===== src/rtl/spmv_issue_controller_pkg.sv =====
// spmv_issue_controller_pkg
//   Shared definitions for the SpMV issue controller: default widths,
//   FIFO depth, flush length and the FSM state encoding.
//   The row sentinel is all-ones at whatever ROW_BITS the top is built with.
package spmv_issue_controller_pkg;

    localparam int ROW_BITS_DEF      = 16;
    localparam int COL_BITS_DEF      = 16;
    localparam int VAL_BITS_DEF      = 16;
    localparam int NNZ_BITS_DEF      = 16;
    localparam int FIFO_DEPTH_DEF    = 16;
    localparam int FLUSH_ENTRIES_DEF = 2;

    typedef enum logic [2:0] {
        ST_IDLE  = 3'd0,
        ST_ISSUE = 3'd1,
        ST_FLUSH = 3'd2,
        ST_DRAIN = 3'd3,
        ST_DONE  = 3'd4
    } state_e;

endpackage


===== src/rtl/spmv_issue_controller_credit_counter.sv =====
// spmv_credit_counter
//   Up/down credit counter guarding the row-id and product FIFOs.
//   Starts at FIFO_DEPTH. One credit is taken per issued item and one is
//   returned per accumulator pop.
// Ports:
//   Clk, Reset       clock, synchronous active-high reset
//   issue_i          an item is issued this cycle (consumes one credit)
//   pop_i            accumulator popped one entry (returns one credit)
//   credits_avail_o  at least one credit left
//   all_returned_o   every credit is home (both FIFOs empty, nothing in flight)
module spmv_credit_counter
    import spmv_issue_controller_pkg::*;
#(
    parameter int FIFO_DEPTH = FIFO_DEPTH_DEF
) (
    input  logic Clk,
    input  logic Reset,
    input  logic issue_i,
    input  logic pop_i,
    output logic credits_avail_o,
    output logic all_returned_o
);

    localparam int CW = $clog2(FIFO_DEPTH) + 1;
    localparam logic [CW-1:0] FULL = CW'(FIFO_DEPTH);

    logic [CW-1:0] credits_q, credits_d;
    logic          pop_ok;

    // A pop with every credit already home is a protocol error; drop it so
    // the counter saturates instead of wrapping past FIFO_DEPTH.
    assign pop_ok = pop_i && (credits_q != FULL);

    always_comb begin
        credits_d = credits_q - CW'(issue_i) + CW'(pop_ok);
    end

    always_ff @(posedge Clk) begin
        if (Reset) credits_q <= FULL;
        else       credits_q <= credits_d;
    end

    assign credits_avail_o = (credits_q != '0);
    assign all_returned_o  = (credits_q == FULL);

endmodule


===== src/rtl/spmv_issue_controller.sv =====
// spmv_issue_controller
//   Front-end sequencer for the SpMV datapath. Walks the row-sorted COO entry
//   memory, fetches x[col], issues (val, x) to the multiplier and pushes the
//   row id into the row-id FIFO. Appends FLUSH_ENTRIES sentinel items so the
//   accumulator closes the last row, then waits for both FIFOs to drain.
// Ports:
//   Clk, Reset                      clock, synchronous active-high reset
//   start, nnz_count                job launch (sampled in IDLE only)
//   busy, done                      job status / one-cycle completion pulse
//   entry_rd_en/addr, entry_row/col/val   entry memory (1-cycle read)
//   vec_rd_en/addr, vec_data        vector memory (1-cycle read)
//   mul_valid, mul_a, mul_b         multiplier operands
//   row_wr_en, row_wr_data          row-id FIFO push
//   pop                             accumulator pop, returns one credit
// Pipeline: S0 entry read, S1 vector read, S2 issue. Memory read data is
// forwarded combinationally (vec_rd_addr from entry_col, mul_b from
// vec_data) so entry_rd_en -> mul_valid stays at exactly 2 cycles; those
// paths are gated to 0 when their stage is idle.
module spmv_issue_controller
    import spmv_issue_controller_pkg::*;
#(
    parameter int ROW_BITS      = ROW_BITS_DEF,
    parameter int COL_BITS      = COL_BITS_DEF,
    parameter int VAL_BITS      = VAL_BITS_DEF,
    parameter int NNZ_BITS      = NNZ_BITS_DEF,
    parameter int FIFO_DEPTH    = FIFO_DEPTH_DEF,
    parameter int FLUSH_ENTRIES = FLUSH_ENTRIES_DEF
) (
    input  logic                Clk,
    input  logic                Reset,
    input  logic                start,
    input  logic [NNZ_BITS-1:0] nnz_count,
    output logic                busy,
    output logic                done,
    output logic                entry_rd_en,
    output logic [NNZ_BITS-1:0] entry_rd_addr,
    input  logic [ROW_BITS-1:0] entry_row,
    input  logic [COL_BITS-1:0] entry_col,
    input  logic [VAL_BITS-1:0] entry_val,
    output logic                vec_rd_en,
    output logic [COL_BITS-1:0] vec_rd_addr,
    input  logic [VAL_BITS-1:0] vec_data,
    output logic                mul_valid,
    output logic [VAL_BITS-1:0] mul_a,
    output logic [VAL_BITS-1:0] mul_b,
    output logic                row_wr_en,
    output logic [ROW_BITS-1:0] row_wr_data,
    input  logic                pop
);

    localparam int FW = $clog2(FLUSH_ENTRIES + 1);
    localparam logic [ROW_BITS-1:0] ROW_SENTINEL = '1;

    state_e              state_q;
    logic                busy_q, done_q;
    logic [NNZ_BITS-1:0] nnz_q, idx_q, rd_addr_q;
    logic [FW-1:0]       flush_cnt_q;
    // Stage n holds an item when vld_pipe_q[n]; sent_pipe_q[n] marks sentinels.
    logic [2:0]          vld_pipe_q, sent_pipe_q;
    logic [ROW_BITS-1:0] s2_row_q;
    logic [VAL_BITS-1:0] s2_val_q;

    logic credits_avail, all_returned;
    logic issue_real, issue_sent, issue;

    assign issue_real = (state_q == ST_ISSUE) && credits_avail;
    assign issue_sent = (state_q == ST_FLUSH) && credits_avail;
    assign issue      = issue_real || issue_sent;

    spmv_credit_counter #(.FIFO_DEPTH(FIFO_DEPTH)) u_credit (
        .Clk             (Clk),
        .Reset           (Reset),
        .issue_i         (issue),
        .pop_i           (pop),
        .credits_avail_o (credits_avail),
        .all_returned_o  (all_returned)
    );

    always_ff @(posedge Clk) begin
        if (Reset) begin
            state_q     <= ST_IDLE;
            busy_q      <= 1'b0;
            done_q      <= 1'b0;
            nnz_q       <= '0;
            idx_q       <= '0;
            rd_addr_q   <= '0;
            flush_cnt_q <= '0;
            vld_pipe_q  <= '0;
            sent_pipe_q <= '0;
            s2_row_q    <= '0;
            s2_val_q    <= '0;
        end else begin
            done_q      <= 1'b0;
            vld_pipe_q  <= {vld_pipe_q[1:0], issue};
            sent_pipe_q <= {sent_pipe_q[1:0], issue_sent};

            // S1 -> S2: capture row/val alongside the vector read
            if (vld_pipe_q[1]) begin
                s2_row_q <= sent_pipe_q[1] ? ROW_SENTINEL : entry_row;
                s2_val_q <= sent_pipe_q[1] ? '0 : entry_val;
            end

            case (state_q)
                ST_IDLE: if (start) begin
                    nnz_q   <= nnz_count;
                    idx_q   <= '0;
                    busy_q  <= 1'b1;
                    state_q <= (nnz_count == '0) ? ST_DONE : ST_ISSUE;
                end
                ST_ISSUE: if (credits_avail) begin
                    rd_addr_q <= idx_q;
                    idx_q     <= idx_q + NNZ_BITS'(1);
                    if (idx_q == nnz_q - NNZ_BITS'(1)) begin
                        flush_cnt_q <= '0;
                        state_q     <= ST_FLUSH;
                    end
                end
                ST_FLUSH: if (credits_avail) begin
                    flush_cnt_q <= flush_cnt_q + FW'(1);
                    if (flush_cnt_q == FW'(FLUSH_ENTRIES - 1)) state_q <= ST_DRAIN;
                end
                ST_DRAIN: if (vld_pipe_q == '0 && all_returned) state_q <= ST_DONE;
                ST_DONE: begin
                    done_q  <= 1'b1;
                    busy_q  <= 1'b0;
                    state_q <= ST_IDLE;
                end
                default: state_q <= ST_IDLE;
            endcase
        end
    end

    assign busy          = busy_q;
    assign done          = done_q;
    assign entry_rd_en   = vld_pipe_q[0] & ~sent_pipe_q[0];
    assign entry_rd_addr = rd_addr_q;
    assign vec_rd_en     = vld_pipe_q[1] & ~sent_pipe_q[1];
    assign vec_rd_addr   = vec_rd_en ? entry_col : '0;
    assign mul_valid     = vld_pipe_q[2];
    assign mul_a         = s2_val_q;
    assign mul_b         = (vld_pipe_q[2] & ~sent_pipe_q[2]) ? vec_data : '0;
    assign row_wr_en     = vld_pipe_q[2];
    assign row_wr_data   = s2_row_q;

endmodule

===== config.mk =====
export PLATFORM = ihp-sg13g2
export DESIGN_NAME = spmv_issue_controller
export DESIGN_NICKNAME = d
export VERILOG_FILES = /design/src/rtl/spmv_issue_controller_pkg.sv /design/src/rtl/spmv_issue_controller_credit_counter.sv /design/src/rtl/spmv_issue_controller.sv
export SDC_FILE = /design/constraint.sdc
export NUM_CORES = 1
export LEC_CHECK = 0
export BUFFER_PORTS_ARGS = -buffer_cell sg13g2_buf_2
export CORE_UTILIZATION = 53
export CTS_CLUSTER_DIAMETER = 80
export CTS_CLUSTER_SIZE = 6
export DETAILED_ROUTE_END_ITERATION = 16
export PLACE_DENSITY_LB_ADDON = 0.25
export SLEW_MARGIN = 20
export SYNTH_ARGS = -nofsm -noshare
export SYNTH_HDL_FRONTEND = slang
export SYNTH_SLANG_ARGS = --single-unit

===== constraint.sdc =====
create_clock -name Clk -period 2 [get_ports Clk]
set_clock_uncertainty 0.15 [all_clocks]
set_input_delay 0.1 -clock Clk [delete_from_list [all_inputs] [get_ports Clk]]
set_output_delay 0.1 -clock Clk [all_outputs]
set_load 0.01 [all_outputs]

# ---- After elaboration in Yosys (flattened, before gate mapping)
# Cells that the tools add are included.
dict set report totals {
  reg_bits 98
  latch_bits 0
  ramBits 0
  mem_bits_ro 0
  word_cells 77
  mem_count 0
}
dict set report op_classes {
  addsub 5
  n_mul 0
  div_mod_pow 0
  order_cmp 0
  eq_ne 14
  shifts 0
  mux 22
  bitwise_logic 6
  reduce_logical 18
}
# op n
set ops {}
lappend ops {{$mux W16} 6}
lappend ops {{$pmux W16 S2} 1}
lappend ops {{$mux W3} 7}
lappend ops {{$add A16 B1 Y16 const B} 1}
lappend ops {{$eq A16 B16 Y1} 1}
lappend ops {{$logic_not A16 Y1} 1}
lappend ops {{$sub A16 B1 Y16 const B} 1}
lappend ops {{$pmux W3 S4} 1}
lappend ops {{$ne A2 B2 Y1 const B} 4}
lappend ops {{$eq A3 B2 Y1 const B} 2}
lappend ops {{$logic_not A3 Y1} 2}
lappend ops {{$mux W2} 3}
lappend ops {{$reduce_and A2 Y1} 3}
lappend ops {{$reduce_and A6 Y1} 1}
lappend ops {{$reduce_bool A2 Y1} 3}
lappend ops {{$add A5 B1 Y5} 1}
lappend ops {{$eq A5 B5 Y1 const B} 1}
lappend ops {{$ne A5 B5 Y1 const B} 1}
lappend ops {{$reduce_bool A5 Y1} 1}
lappend ops {{$sub A5 B1 Y5} 1}
lappend ops {{$logic_and A1 B1 Y1} 4}
lappend ops {{$ne A2 B1 Y1 const B} 2}
lappend ops {{$pmux W2 S2} 1}
lappend ops {{$reduce_and A4 Y1} 1}
lappend ops {{other kinds (10)} 15}

# ---- Depth between registers and ports, before layout
# Gate-level depths: netlist (run 1).
dict set report logic_depth {
  depth_word 5
  ltp_mapped 9
  ltp_nobuf 6
}

# ---- Cells and area by module
# From an unflattened synthesis (run 1), not the netlist that was laid out.
dict set report unflattened {
  hier_cells 595
  hier_area_um2 9339.6
}
# mod instances cells_per_inst area_per_inst_um2 seq_area_each_um2
set by_module_without_submodules {}
lappend by_module_without_submodules {spmv_issue_controller 1 538 8584.9 4556.0}
lappend by_module_without_submodules {spmv_credit_counter 1 57 754.7 244.9}

# ---- Worst setup path after synthesis (run 1)
# No wires, ideal clock.
dict set report synth_timing {
  path_type {register -> register}
  start {reg idx_q[3]}
  end {reg idx_q[15]}
  setup_time_ns 0.125
  arrival_ns 1.248
  slack_ns 0.477
  stages_incl_launch_ff 10
  period_less_slack_ns 1.523
  path_cell_list {dfrbpq_1 > buf_8 > and4_1 > buf_4 > and4_1 > buf_8 > nand4_1 > nor3_1 > xor2_1 > nor2b_1}
}
dict set report synth_via {
  elab_chain_len 3
}
# element line
set synth_rtl {}
lappend synth_rtl {{start, declared} spmv_issue_controller.sv:56} ;# logic [NNZ_BITS-1:0] nnz_q, idx_q, rd_addr_q;
lappend synth_rtl {{start signal, assigned} spmv_issue_controller.sv:112} ;# idx_q <= idx_q + NNZ_BITS'(1);
lappend synth_rtl {{$add A16 B1 Y16} spmv_issue_controller.sv:112}
lappend synth_rtl {{$mux W16} spmv_issue_controller.sv:110} ;# ST_ISSUE: if (credits_avail) begin
lappend synth_rtl {{$pmux W16 S2} spmv_issue_controller.sv:103} ;# case (state_q)
# Every way passes these cells. The select of a mux whose other input is x is not followed.
# A chain may end at the register's enable or synchronous reset.

# ---- Final worst setup path (run 1)
dict set report layout_timing {
  start {reg nnz_q[0]}
  end {reg state_q[1]}
}
dict set report layout_via {
  elab_chain_len 4
}
# element line
set layout_rtl {}
lappend layout_rtl {{start, declared} spmv_issue_controller.sv:56}
lappend layout_rtl {{start signal, assigned} spmv_issue_controller.sv:105} ;# nnz_q <= nnz_count;
lappend layout_rtl {{$sub A16 B1 Y16} spmv_issue_controller.sv:113} ;# if (idx_q == nnz_q - NNZ_BITS'(1)) begin
lappend layout_rtl {{$eq A16 B16 Y1} spmv_issue_controller.sv:113}
lappend layout_rtl {{$ne A2 B1 Y1 (no line)} -}
lappend layout_rtl {{$reduce_and A6 Y1 (no line)} -}
lappend layout_rtl {{end signal, assigned} spmv_issue_controller.sv:108} ;# state_q <= (nnz_count == '0) ? ST_DONE : ST_ISSUE;
lappend layout_rtl {{end, declared} spmv_issue_controller.sv:54} ;# state_e state_q;
# Every way passes these cells.

==> results of run 1 <==
worst max path at each step:
stage / endpoint / from / slack [ps]
2_1_floorplan: idx_q[15]$_SDFFE_PP0P_ / idx_q[3]$_SDFFE_PP0P_ / 480
3_3_place_gp: state_q[1]$_SDFFE_PP0P_ / nnz_q[0]$_SDFFE_PP0P_ / 400
3_5_place_dp: idx_q[15]$_SDFFE_PP0P_ / idx_q[3]$_SDFFE_PP0P_ / 350
4_1_cts: idx_q[15]$_SDFFE_PP0P_ / idx_q[3]$_SDFFE_PP0P_ / 330
5_1_grt: idx_q[15]$_SDFFE_PP0P_ / idx_q[3]$_SDFFE_PP0P_ / 190
6_report: state_q[1]$_SDFFE_PP0P_ / nnz_q[0]$_SDFFE_PP0P_ / 330
state kept, by name (all words and copies together) (netlist names), 2 cells and up:
register / flops
state_q: 3
idx_q: 16
sent_pipe_q: 3
nnz_q: 16
row_wr_data: 16
vld_pipe_q: 3
u_credit.credits_q: 5
mul_a: 16
entry_rd_addr: 16
flush_cnt_q: 2
critical path, delay by kind of cell, from the launching register on:
kind	cells	cell delay (ps)
compound gates	1	130
simple gates	5	1040
flops	1	230
layout make-up:
| cell class | instances | share of cell area |
|---|---|---|
| Tie cell | 98 | 0.0546 |
| Inverter | 16 | 0.00669 |
| Sequential cell | 98 | 0.369 |
| Clock inverter | 14 | 0.00585 |
| Timing Repair Buffer | 269 | 0.217 |
| Clock buffer | 17 | 0.0301 |
| Multi-Input combinational cell | 435 | 0.317 |
cells in the mapped netlist, drive strengths merged:
cell	number	area [um^2]
nor2b	15	136
mux2	6	109
tiehi	1	7.26
inv	16	87.1
a21o	5	63.5
buf	54	591
xor2	19	276
dfrbpq	98	4800
nand3	11	99.8
nor2	82	595
a22oi	20	217
or4	4	58.1
nand2b	2	18.1
and4	5	72.6
or2	4	36.3
nor4	17	229
and2	43	390
or3	3	38.1
nand4	11	120
nor3	33	307
nand2	78	566
and3	3	38.1
nand3b	5	63.5
xnor2	12	174
a21oi	50	454
o21ai	7	63.5
kinds of logic after synthesis:
group	Yosys count	share of synthesized area
simple gates	316	0.288
mux	6	0.0113
compound gates	82	0.0830
buf+inv	70	0.0706
other cells	1	0.000755
flops	98	0.500
xor+xnor	31	0.0468
power groups by stage:
stage / clock network [mW] / logic (mW) / registers, mW
2_1_floorplan: 0 / 0.594 / 2.92
3_3_place_gp: 0 / 0.746 / 2.95
4_1_cts: 1.14 / 0.864 / 2.92
6_report: 1.11 / 0.880 / 2.93
5_1_grt: 1.22 / 0.978 / 2.94
3_5_place_dp: 0 / 0.776 / 2.96
layer usage:
metal | routed length, um | vias to the layer above
Metal4 | 705 | 0
Metal5 | 0 | -
Metal2 | 10900 | 2237
Metal1 | - | 2667
Metal3 | 9710 | 128
per-stage QoR:
step	setup slack, ps	power (mW)	cells
floorplan	477	3.51	701
global placement	402	3.69	855
detailed placement	346	3.73	855
CTS	335	4.93	947
global route	188	5.13	947
finish	327	4.92	947
==> results.md, run 1 <==
- Core area: 0.0178 mm^2
- Net Sw Frac: 0.213
- Fillers: 787
- Hold wc startpoint: sent_pipe_q[1]$_SDFF_PP0_
- Combinational share of power: 0.179
- Clock share of power: 0.226
- Crit-path most repeated cell: nand3_1
- Total CTS buffers: 17
- I/O Pins: 170
- Yosys warning count: 1
- Endpoints failing hold: 0
- Max clock buf depth: 2
- Syn_area_per_cell: 15.9 um^2
- Max-slew violations: 0
- Starting Density: 0.541
- Number of I/O port buffers: 169
- MaxCap Viol Count: 0
- Synth Cell Area: 0.00961 mm^2
- Htree depth: 4
- Failing checks: max-fanout violations
- Nets: 1019
- Routing usage on Metal3: 0.157
- Post-route ant nets: 0
- Fin crit share: 0.837
- Sw power: 1.05 mW
- Sequential fraction of the synthesis area: 0.500
- Hold endpoint: sent_pipe_q[2]$_SDFF_PP0_
- Final Cell Area: 0.0130 mm^2
- Pins over their fanout limit: 1
- Flop pwr share: 0.595
- FF-to-FF Start: nnz_q[0]$_SDFFE_PP0P_
- Most frequent cells in the layout: buf_2 (169), dfrbpq_1 (98), tiehi (98)
- PD cells: 378 mW/mm^2
- Most common cell after layout, fill and taps aside: buf_2
- Worst IR Drop VDD: 7.02 mV
- Share of layout cells above drive strength 1: 0.203
- Largest net degree at the start of global routing: 17
- WP data arrival: 1750 ps
- Pint: 3.87 mW
- Reg2Reg Setup Slack: 330 ps
- RSZ-0062 raised after global routing: no
- Hold WC Path Type: reg2reg
- Worst Setup End Kind: flop
- DIE HEIGHT: 170 um
- Die area: 0.0288 mm^2
- Clock Sink Count: 98
- Width of the die: 170 um
- Setup TNS: 0 ps
- Reg2reg end: state_q[1]$_SDFFE_PP0P_
- Metal2 usage: 0.256
- Critical Path, Cell by Cell: nor4_2, nand3_1, or4_1, nand3_1, and4_1, a21o_1
- Avg WL per Cell: 22.6 um
- Outcome: finished with violations
- Leakage: 388 nW
- Metal4 Use GR: 0.00269
- CTS tree: built
- Mapped Cells: 604
- Worst skew pair latency: 340 ps
- Vias in the first global route: 5031
- Fmax: 0.598 GHz
- Post-route DRC: 0
- P&R area growth vs syn: 35.5%
- First-pass GRT wire length: 33600 um
- Global route total overflow: 0
- Total GRT Usage: 0.101
- Slew @ Worst Pin: 282 ps
- Area occupied by multi-input gates: 0.00412 mm^2
- DRT Pass-1 Iters: 5
- Netlist cell types: 32
- WHS Path Cells: 1
- Rows: 35
- Reg clk slew, reported paths: 40 ps
- Storage cell area: 0.00480 mm^2
- Global placer's final weighted congestion: 0.514
- # diodes: 0
- Routed Wire Length: 21400 um
- Slew HR: 0.887
- Post-layout util: 0.732
- Critical path peak fanout: 7
- Slowest CP cell: nor4_2
- Cell Area, Placed: 0.0116 mm^2
- Setup violators final: 0
- Post-CTS setup buffers: 0
- Global route hottest layer: Metal2
- Post_cts resized: 0
- Via density: 5.31
- Final min period: 1670 ps
- CP Class: reg2reg
- FF-to-FF path depth: 6
- Root buf cell: buf_4
- Via Count: 5032
- Hold slack: 122 ps
- Initial DRC count: 317
- # hold bufs at CTS: 61
- Worst endpoint required time: 2070 ps
- Initial antenna violation count: 0
- Dpl hpwl: 15900 um
- Crit-path max cell delay: 300 ps
- Seq cells post-synth: 98
- Tap cells: 0
- Startpoint Class: flop
No activity file was read; power rests on OpenSTA's default activity.
==> run 2, diff against run 1 <==
- CORE_UTILIZATION: 53 -> 48
- clock period: 2 -> 1.4 ns (I/O delays scaled with it)
==> run 2 against run 1 <==
Compared with the run above: via count grew 2.9%; final cell count rose by 5.3%; combinational power grew 63%; highest routed layer unchanged; the flow finishes with violations (max-fanout violations, negative setup slack).
==> results.md, run 2 (same netlist as run 1, synthesis figures left out) <==
- Final min period: 1470 ps (-200 ps)
- Share of layout cells above drive strength 1: 0.246 (+0.0430)
- Outcome: finished with violations
- Fmax: 0.679 GHz (+14%)
- Non-filler cells, final: 997 (+5.3%)
- Reg2reg end: state_q[1]$_SDFFE_PP0P_
- Hold slack: 125 ps (+3.30 ps)
- First-pass GRT wire length: 34000 um (+1.4%)
- Leakage: 466 nW (+20%)
- MaxCap Viol Count: 0 (unchanged)
- Die area: 0.0312 mm^2 (+8.2%)
- Root buf cell: buf_8
- DRT Pass-1 Iters: 4 (-1)
- Avg WL per Cell: 21.9 um (-3.1%)
- Endpoints failing hold: 0 (unchanged)
- Setup violators final: 4 (+4)
- Post-route ant nets: 0 (unchanged)
- Worst skew pair latency: 290 ps (-50 ps)
- # diodes: 0 (unchanged)
- Htree depth: 4 (unchanged)
- Most common cell after layout, fill and taps aside: buf_2
- Startpoint Class: flop
- Post-route DRC: 0 (unchanged)
- Worst endpoint required time: 1430 ps (-640 ps)
- I/O Pins: 170 (unchanged)
- Post-layout util: 0.704 (-0.0287)
- CTS tree: built
- Global placer's final weighted congestion: 0.507 (-1.2%)
- Via density: 5.19 (-2.3%)
- FF-to-FF Start: nnz_q[3]$_SDFFE_PP0P_
- Critical path peak fanout: 6 (-1)
- Pins over their fanout limit: 1 (unchanged)
- Nets: 1069 (+4.9%)
- Tap cells: 0 (unchanged)
- Worst IR Drop VDD: 17.6 mV (+150%)
- Hold wc startpoint: sent_pipe_q[1]$_SDFF_PP0_
- Reg2Reg Setup Slack: -70 ps (-400 ps)
- Worst Setup End Kind: flop
- Metal4 wire length: 559 um (-21%)
- Slew @ Worst Pin: 244 ps (-38.1 ps)
- Vias in the first global route: 5184 (+3.0%)
- Hold WC Path Type: reg2reg
- PnR worst setup slack: -73.4 ps (-400 ps)
- Metal2 usage: 0.266 (+0.0103)
- Fin crit share: 1.05 (+0.216)
- Total Power: 8.18 mW (+66%)
- Max-slew violations: 0 (unchanged)
- Most frequent cells in the layout: buf_2 (189), tiehi (98), dfrbpq_1 (90)
- RSZ-0062 raised after global routing: yes
- Total CTS buffers: 17 (unchanged)
- Initial antenna violation count: 0 (unchanged)
- Cell Area, Placed: 0.0120 mm^2 (+3.9%)
- Metal4 Use GR: 0 (-0.00269)
- DIE HEIGHT: 177 um (+4.0%)
- Global route hottest layer: Metal2
- PD cells: 589 mW/mm^2 (+56%)
- CP Class: reg2reg
- Starting Density: 0.487 (-0.0536)
- Routed Wire Length: 21800 um (+2.0%)
- Global route total overflow: 0 (unchanged)
- Routing usage on Metal3: 0.128 (-0.0291)
- Width of the die: 177 um (+4.0%)
- Via Count: 5176 (+2.9%)
- Initial DRC count: 280 (-12%)
- P&R area growth vs syn: 44.5%
- Placed Instances: 911 (+6.5%)
- Hold endpoint: sent_pipe_q[2]$_SDFF_PP0_
- Final Cell Area: 0.0139 mm^2 (+6.6%)
- Number of I/O port buffers: 169 (unchanged)
- Largest net degree at the start of global routing: 17 (unchanged)
- Failing checks: max-fanout violations, negative setup slack
- WL Metal2: 12900 um (+18%)
- Dpl hpwl: 16900 um (+6.2%)
- WP data arrival: 1500 ps (-250 ps)
- Clock Sink Count: 98 (unchanged)
- Rows: 37 (+5.7%)
- Metal3 WL post-DR: 8340 um (-14%)
- WHS Path Cells: 1 (unchanged)
- Max clock buf depth: 2 (unchanged)
- Slew HR: 0.903 (+0.0152)
- FF-to-FF path depth: 8 (+2)
- Core area: 0.0197 mm^2 (+11%)
- Total GRT Usage: 0.0945 (-0.00664)
- Reg clk slew, reported paths: 30 ps (about the same)
[run 2: cell count changes in the layout (fill, tap and decap cells not counted), moves of 4 or more]
cell,previous run,this run
nor3_2,1,5
buf_1,38,74
nor4_1,13,8
dfrbpq_2,0,8
buf_2,169,189
buf_8,17,6
nor4_2,4,9
buf_16,0,16
dlygate4sd3_1,61,51
nor3_1,32,28
dfrbpq_1,98,90
[run 2: timing repair]
action | CTS | global route
gates resized for setup | 21 | 21
hold endpoints to repair | 53 | 0
hold buffers | 51 | 0
setup buffers | 2 | 2
pin swaps | 12 | 15
endpoints found under the setup margin | 30 | 47
[run 2: cell type report]
cell class,count,area (um^2)
Clock buffer,17,749
Multi-Input combinational cell,435,4240
Fill cell,918,5850
Sequential cell,98,4820
Clock inverter,14,76.2
Tie cell,98,711
Inverter,16,88.9
Timing Repair Buffer,319,3200
[run 2: per-stage QoR]
step / setup TNS, ps / setup slack (ps)
final: -173 / -73.4
after global routing: -590 / -137
after CTS: -185 / -70.6
after detailed placement: -363 / -128
after global placement: -155 / -73.8
after floorplan: -311 / -123
[run 2: how the worst max path moves through the flow]
stage	to	startpoint	cells after the start
after floorplan	idx_q[15]$_SDFFE_PP0P_	idx_q[3]$_SDFFE_PP0P_	9
after global placement	state_q[1]$_SDFFE_PP0P_	nnz_q[0]$_SDFFE_PP0P_	7
after detailed placement	state_q[1]$_SDFFE_PP0P_	nnz_q[0]$_SDFFE_PP0P_	7
after CTS	state_q[1]$_SDFFE_PP0P_	nnz_q[1]$_SDFFE_PP0P_	7
after global routing	state_q[1]$_SDFFE_PP0P_	nnz_q[3]$_SDFFE_PP0P_	8
final	state_q[1]$_SDFFE_PP0P_	nnz_q[3]$_SDFFE_PP0P_	8
[run 2: worst max-delay path, cell delays in order, from the launching register on]
cell and delay (ps):
dfrbpq_2 190, nor4_2 150, buf_2 140, buf_2 90, a21oi_2 50, or4_1 160, a22oi_1 70, and4_2 240
a21o_1 120
[run 2: layer usage]
layer	share of wire	vias to the layer above
Metal1	-	2777
Metal3	0.38	101
Metal5	0	-
Metal4	0.026	0
Metal2	0.59	2298
[run 2: report_power, final]
part           total, mW  switching (mW)  internal, mW
Clock               2.58           0.840          1.74
Combinational       1.43           0.747         0.684
Sequential          4.18           0.110          4.07
Total               8.18            1.70          6.49
==> run 3, diff against run 2 <==
- CORE_ASPECT_RATIO: not set -> 1.1
- MAX_ROUTING_LAYER: not set -> Metal4
- SYNTH_HIERARCHICAL: not set -> 1
==> run 3 against run 2 <==
Compared with the run above: the run still ends with max-fanout violations, negative setup slack unresolved; first-iteration DRC count grew 56%; wire length grew 7.1%; sequential power is 1% lower; clock power grew 2%; total power barely moved; utilization rose by 3.0 points; via count up 4.5%; critical endpoint is now flush_cnt_q[1]$_SDFFE_PP0P_; largest power group unchanged.
==> results.md, run 3 <==
- Core area: 0.0190 mm^2 (-3.6%)
- Worst Setup End Kind: flop
- Slowest CP cell: or4_1
- Most common cell after layout, fill and taps aside: buf_2
- Final Cell Area: 0.0140 mm^2 (+0.48%)
- Hold WC Path Type: reg2reg
- Share of layout cells above drive strength 1: 0.233 (-0.0126)
- Endpoints failing hold: 0 (unchanged)
- Initial DRC count: 437 (+56%)
- Netlist cell types: 33 (+3.1%)
- XOR/XNOR Fraction of Synth Area: 0.0435 (-0.00331)
- Outcome: finished with violations
- Slew HR: 0.931 (+0.0281)
- First-pass GRT wire length: 36000 um (+5.7%)
- Htree depth: 4 (unchanged)
- Worst IR Drop VDD: 7.31 mV (-58%)
- Metal4 Use GR: 0.00134 (+0.00134)
- Post-layout util: 0.733 (+0.0297)
- Setup TNS: -781 ps (-608 ps)
- Vias in the first global route: 5374 (+3.7%)
- Fmax: 0.624 GHz (-8.1%)
- Cell Area, Placed: 0.0120 mm^2 (+0.35%)
- Critical path peak fanout: 3 (-3)
- Synth Cell Area: 0.00934 mm^2 (-2.8%)
- Synth top area share: 0.514 (+0.0145)
- Startpoint Class: flop
- Multiplexer share of the synthesized area: 0.00583 (-0.00550)
- Global placer's final weighted congestion: 0.623 (+23%)
- DIE HEIGHT: 181 um (+2.7%)
- Global route hottest layer: Metal2
- P&R area growth vs syn: 49.4%
- Mapped Cells: 595 (-1.5%)
- Via density: 5.30 (+2.0%)
- Worst endpoint required time: 1430 ps (about the same)
- Fin crit share: 1.14 (+0.0922)
- CP Class: reg2reg
- Max-slew violations: 0 (unchanged)
- Nets: 1092 (+2.2%)
- Yosys warning count: 4 (+3)
- Top cells by count, synth: dfrbpq_1 (98), nor2_1 (84), nand2_1 (79)
- Root buf cell: buf_8
- WP data arrival: 1630 ps (+130 ps)
- Hold endpoint: sent_pipe_q[1]$_SDFF_PP0_
- Hold wc startpoint: sent_pipe_q[0]$_SDFF_PP0_
- Area leader, netlist: dfrbpq_1
- FF-to-FF Start: nnz_q[0]$_SDFFE_PP0P_
- Die area: 0.0305 mm^2 (-2.2%)
- CTS tree: built
- Most common flop cell mapped by yosys: dfrbpq_1
- Rows: 38 (+2.7%)
- Failing checks: max-fanout violations, negative setup slack
- Global route total overflow: 0 (unchanged)
- Reg2reg end: flush_cnt_q[1]$_SDFFE_PP0P_
- Avg WL per Cell: 22.8 um (+4.5%)
- Dpl hpwl: 17500 um (+3.5%)
- Width of the die: 168 um (-4.8%)
- Routing usage on Metal3: 0.134 (+0.00569)
- Syn_area_per_cell: 15.7 um^2 (-1.3%)
- Routed Wire Length: 23300 um (+7.1%)
- Reg clk slew, reported paths: 30 ps (about the same)
- Max clock buf depth: 2 (unchanged)
- Sequential fraction of the synthesis area: 0.514 (+0.0145)
- Initial antenna violation count: 0 (unchanged)
- DRT Pass-1 Iters: 5 (+1)
- Clock Sink Count: 98 (unchanged)
- Hold slack: 120 ps (-5.25 ps)
- Simple-Gate Fraction of Synth Area: 0.297 (+0.00950)
- # diodes: 0 (unchanged)
- CP delay by family, top: simple AND/OR/NAND/NOR gates
- Post-route DRC: 0 (unchanged)
- Metal2 usage: 0.294 (+0.0279)
- Tap cells: 0 (unchanged)
- Most frequent cell after synthesis: dfrbpq_1
- Post-route ant nets: 0 (unchanged)
- Most frequent cells in the layout: buf_2 (182), buf_1 (99), tiehi (98)
- Largest family of logic cells by synthesized area: simple AND/OR/NAND/NOR gates
- Starting Density: 0.491 (+0.00390)
- Pins over their fanout limit: 1 (unchanged)
- Total GRT Usage: 0.142 (+0.0476)
- Ranking of synthesized cells by area: dfrbpq_1 (51%), nor2_1 (6.5%), nand2_1 (6.1%)
- Compound-Gate Fraction of Synth Area: 0.0966 (+0.0137)
- I/O Pins: 170 (unchanged)
- FF-to-FF path depth: 11 (+3)
- Number of I/O port buffers: 169 (unchanged)
- Crit-path most repeated cell: buf_4
- Worst skew pair latency: 300 ps (about the same)
- CP Buf/Inv Count: 4 (+2)
- Critical Path, Cell by Cell: or4_1, buf_4, nor3_2, buf_2, buf_1, nor3_1, a221oi_1, nor4_2, nand3_1, buf_4, a21o_1
- Seq cells post-synth: 98 (unchanged)
- Reg2Reg Setup Slack: -200 ps (-130 ps)
- Via Count: 5407 (+4.5%)
- PnR worst setup slack: -202 ps (-129 ps)
- MaxCap Viol Count: 0 (unchanged)
- Setup violators final: 6 (+2)
- PD cells: 586 mW/mm^2 (-0.51%)
- Slew @ Worst Pin: 174 ps (-70.5 ps)
- Total CTS buffers: 17 (unchanged)
- WHS Path Cells: 1 (unchanged)
- Largest net degree at the start of global routing: 17 (unchanged)
- Final min period: 1600 ps (+129 ps)
- RSZ-0062 raised after global routing: yes
- Leakage: 418 nW (-10%)
- Crit-path max cell delay: 230 ps (about the same)
-- run 3: cell count changes after synthesis, sizes merged, moves of 5 or more --
cell    delta
xor2       -8
o21ai      +5
nor4       -9
nor2b      +7
xnor2      +5
buf       -14
nand4      -6
nand2b     +6
-- run 3: worst max path at each step --
stage,cells after the start,from,to
floorplan,8,nnz_q[0]$_SDFFE_PP0P_,flush_cnt_q[1]$_SDFFE_PP0P_
global placement,7,nnz_q[0]$_SDFFE_PP0P_,flush_cnt_q[1]$_SDFFE_PP0P_
detailed placement,8,nnz_q[0]$_SDFFE_PP0P_,flush_cnt_q[1]$_SDFFE_PP0P_
CTS,8,nnz_q[3]$_SDFFE_PP0P_,flush_cnt_q[1]$_SDFFE_PP0P_
global route,11,nnz_q[1]$_SDFFE_PP0P_,flush_cnt_q[1]$_SDFFE_PP0P_
finish,11,nnz_q[0]$_SDFFE_PP0P_,flush_cnt_q[1]$_SDFFE_PP0P_
-- run 3: area by class of cell --
class	count	area [um^2]
Clock buffer	18	757
Clock inverter	14	76.2
Fill cell	862	5080
Inverter	12	68.9
Multi-Input combinational cell	443	4210
Sequential cell	98	4820
Tie cell	98	711
Timing Repair Buffer	338	3310
-- run 3: cells by family (layout without fill, tap and decap cells) --
kind of cell,after synthesis,in the layout
buffers and inverters,52,382
AOI/OAI and AO/OA,91,91
and+or+nand+nor,321,321
xor gates and xnor gates,28,28
other,2,98
DFF,98,98
muxes,3,3
-- run 3: through the flow --
step	cells	setup slack, ps	total power [mW]
5_1_grt	1021	-281	8.51
6_report	1021	-202	8.18
2_1_floorplan	691	-125	4.87
4_1_cts	1014	-188	8.11
3_3_place_gp	919	-143	5.30
3_5_place_dp	919	-201	5.36
-- run 3: what timing repair did --
action                                 in CTS  in global routing
endpoints found under the hold margin      56                  0
hold buffers                               51                  0
setup buffers                              12                 13
resized for setup                           3                 25
pin swaps                                  13                 23
setup endpoints to repair                   8                 62
-- run 3: routing by layer --
metal / share of wire / wire, um
Metal2: 0.60 / 13900
Metal4: 0.034 / 803
Metal5: 0 / 0
Metal3: 0.37 / 8580
-- run 3: power by group --
part / internal [mW] / switching (mW)
Sequential: 4.03 / 0.0822
Combinational: 0.700 / 0.742
Clock: 1.75 / 0.875
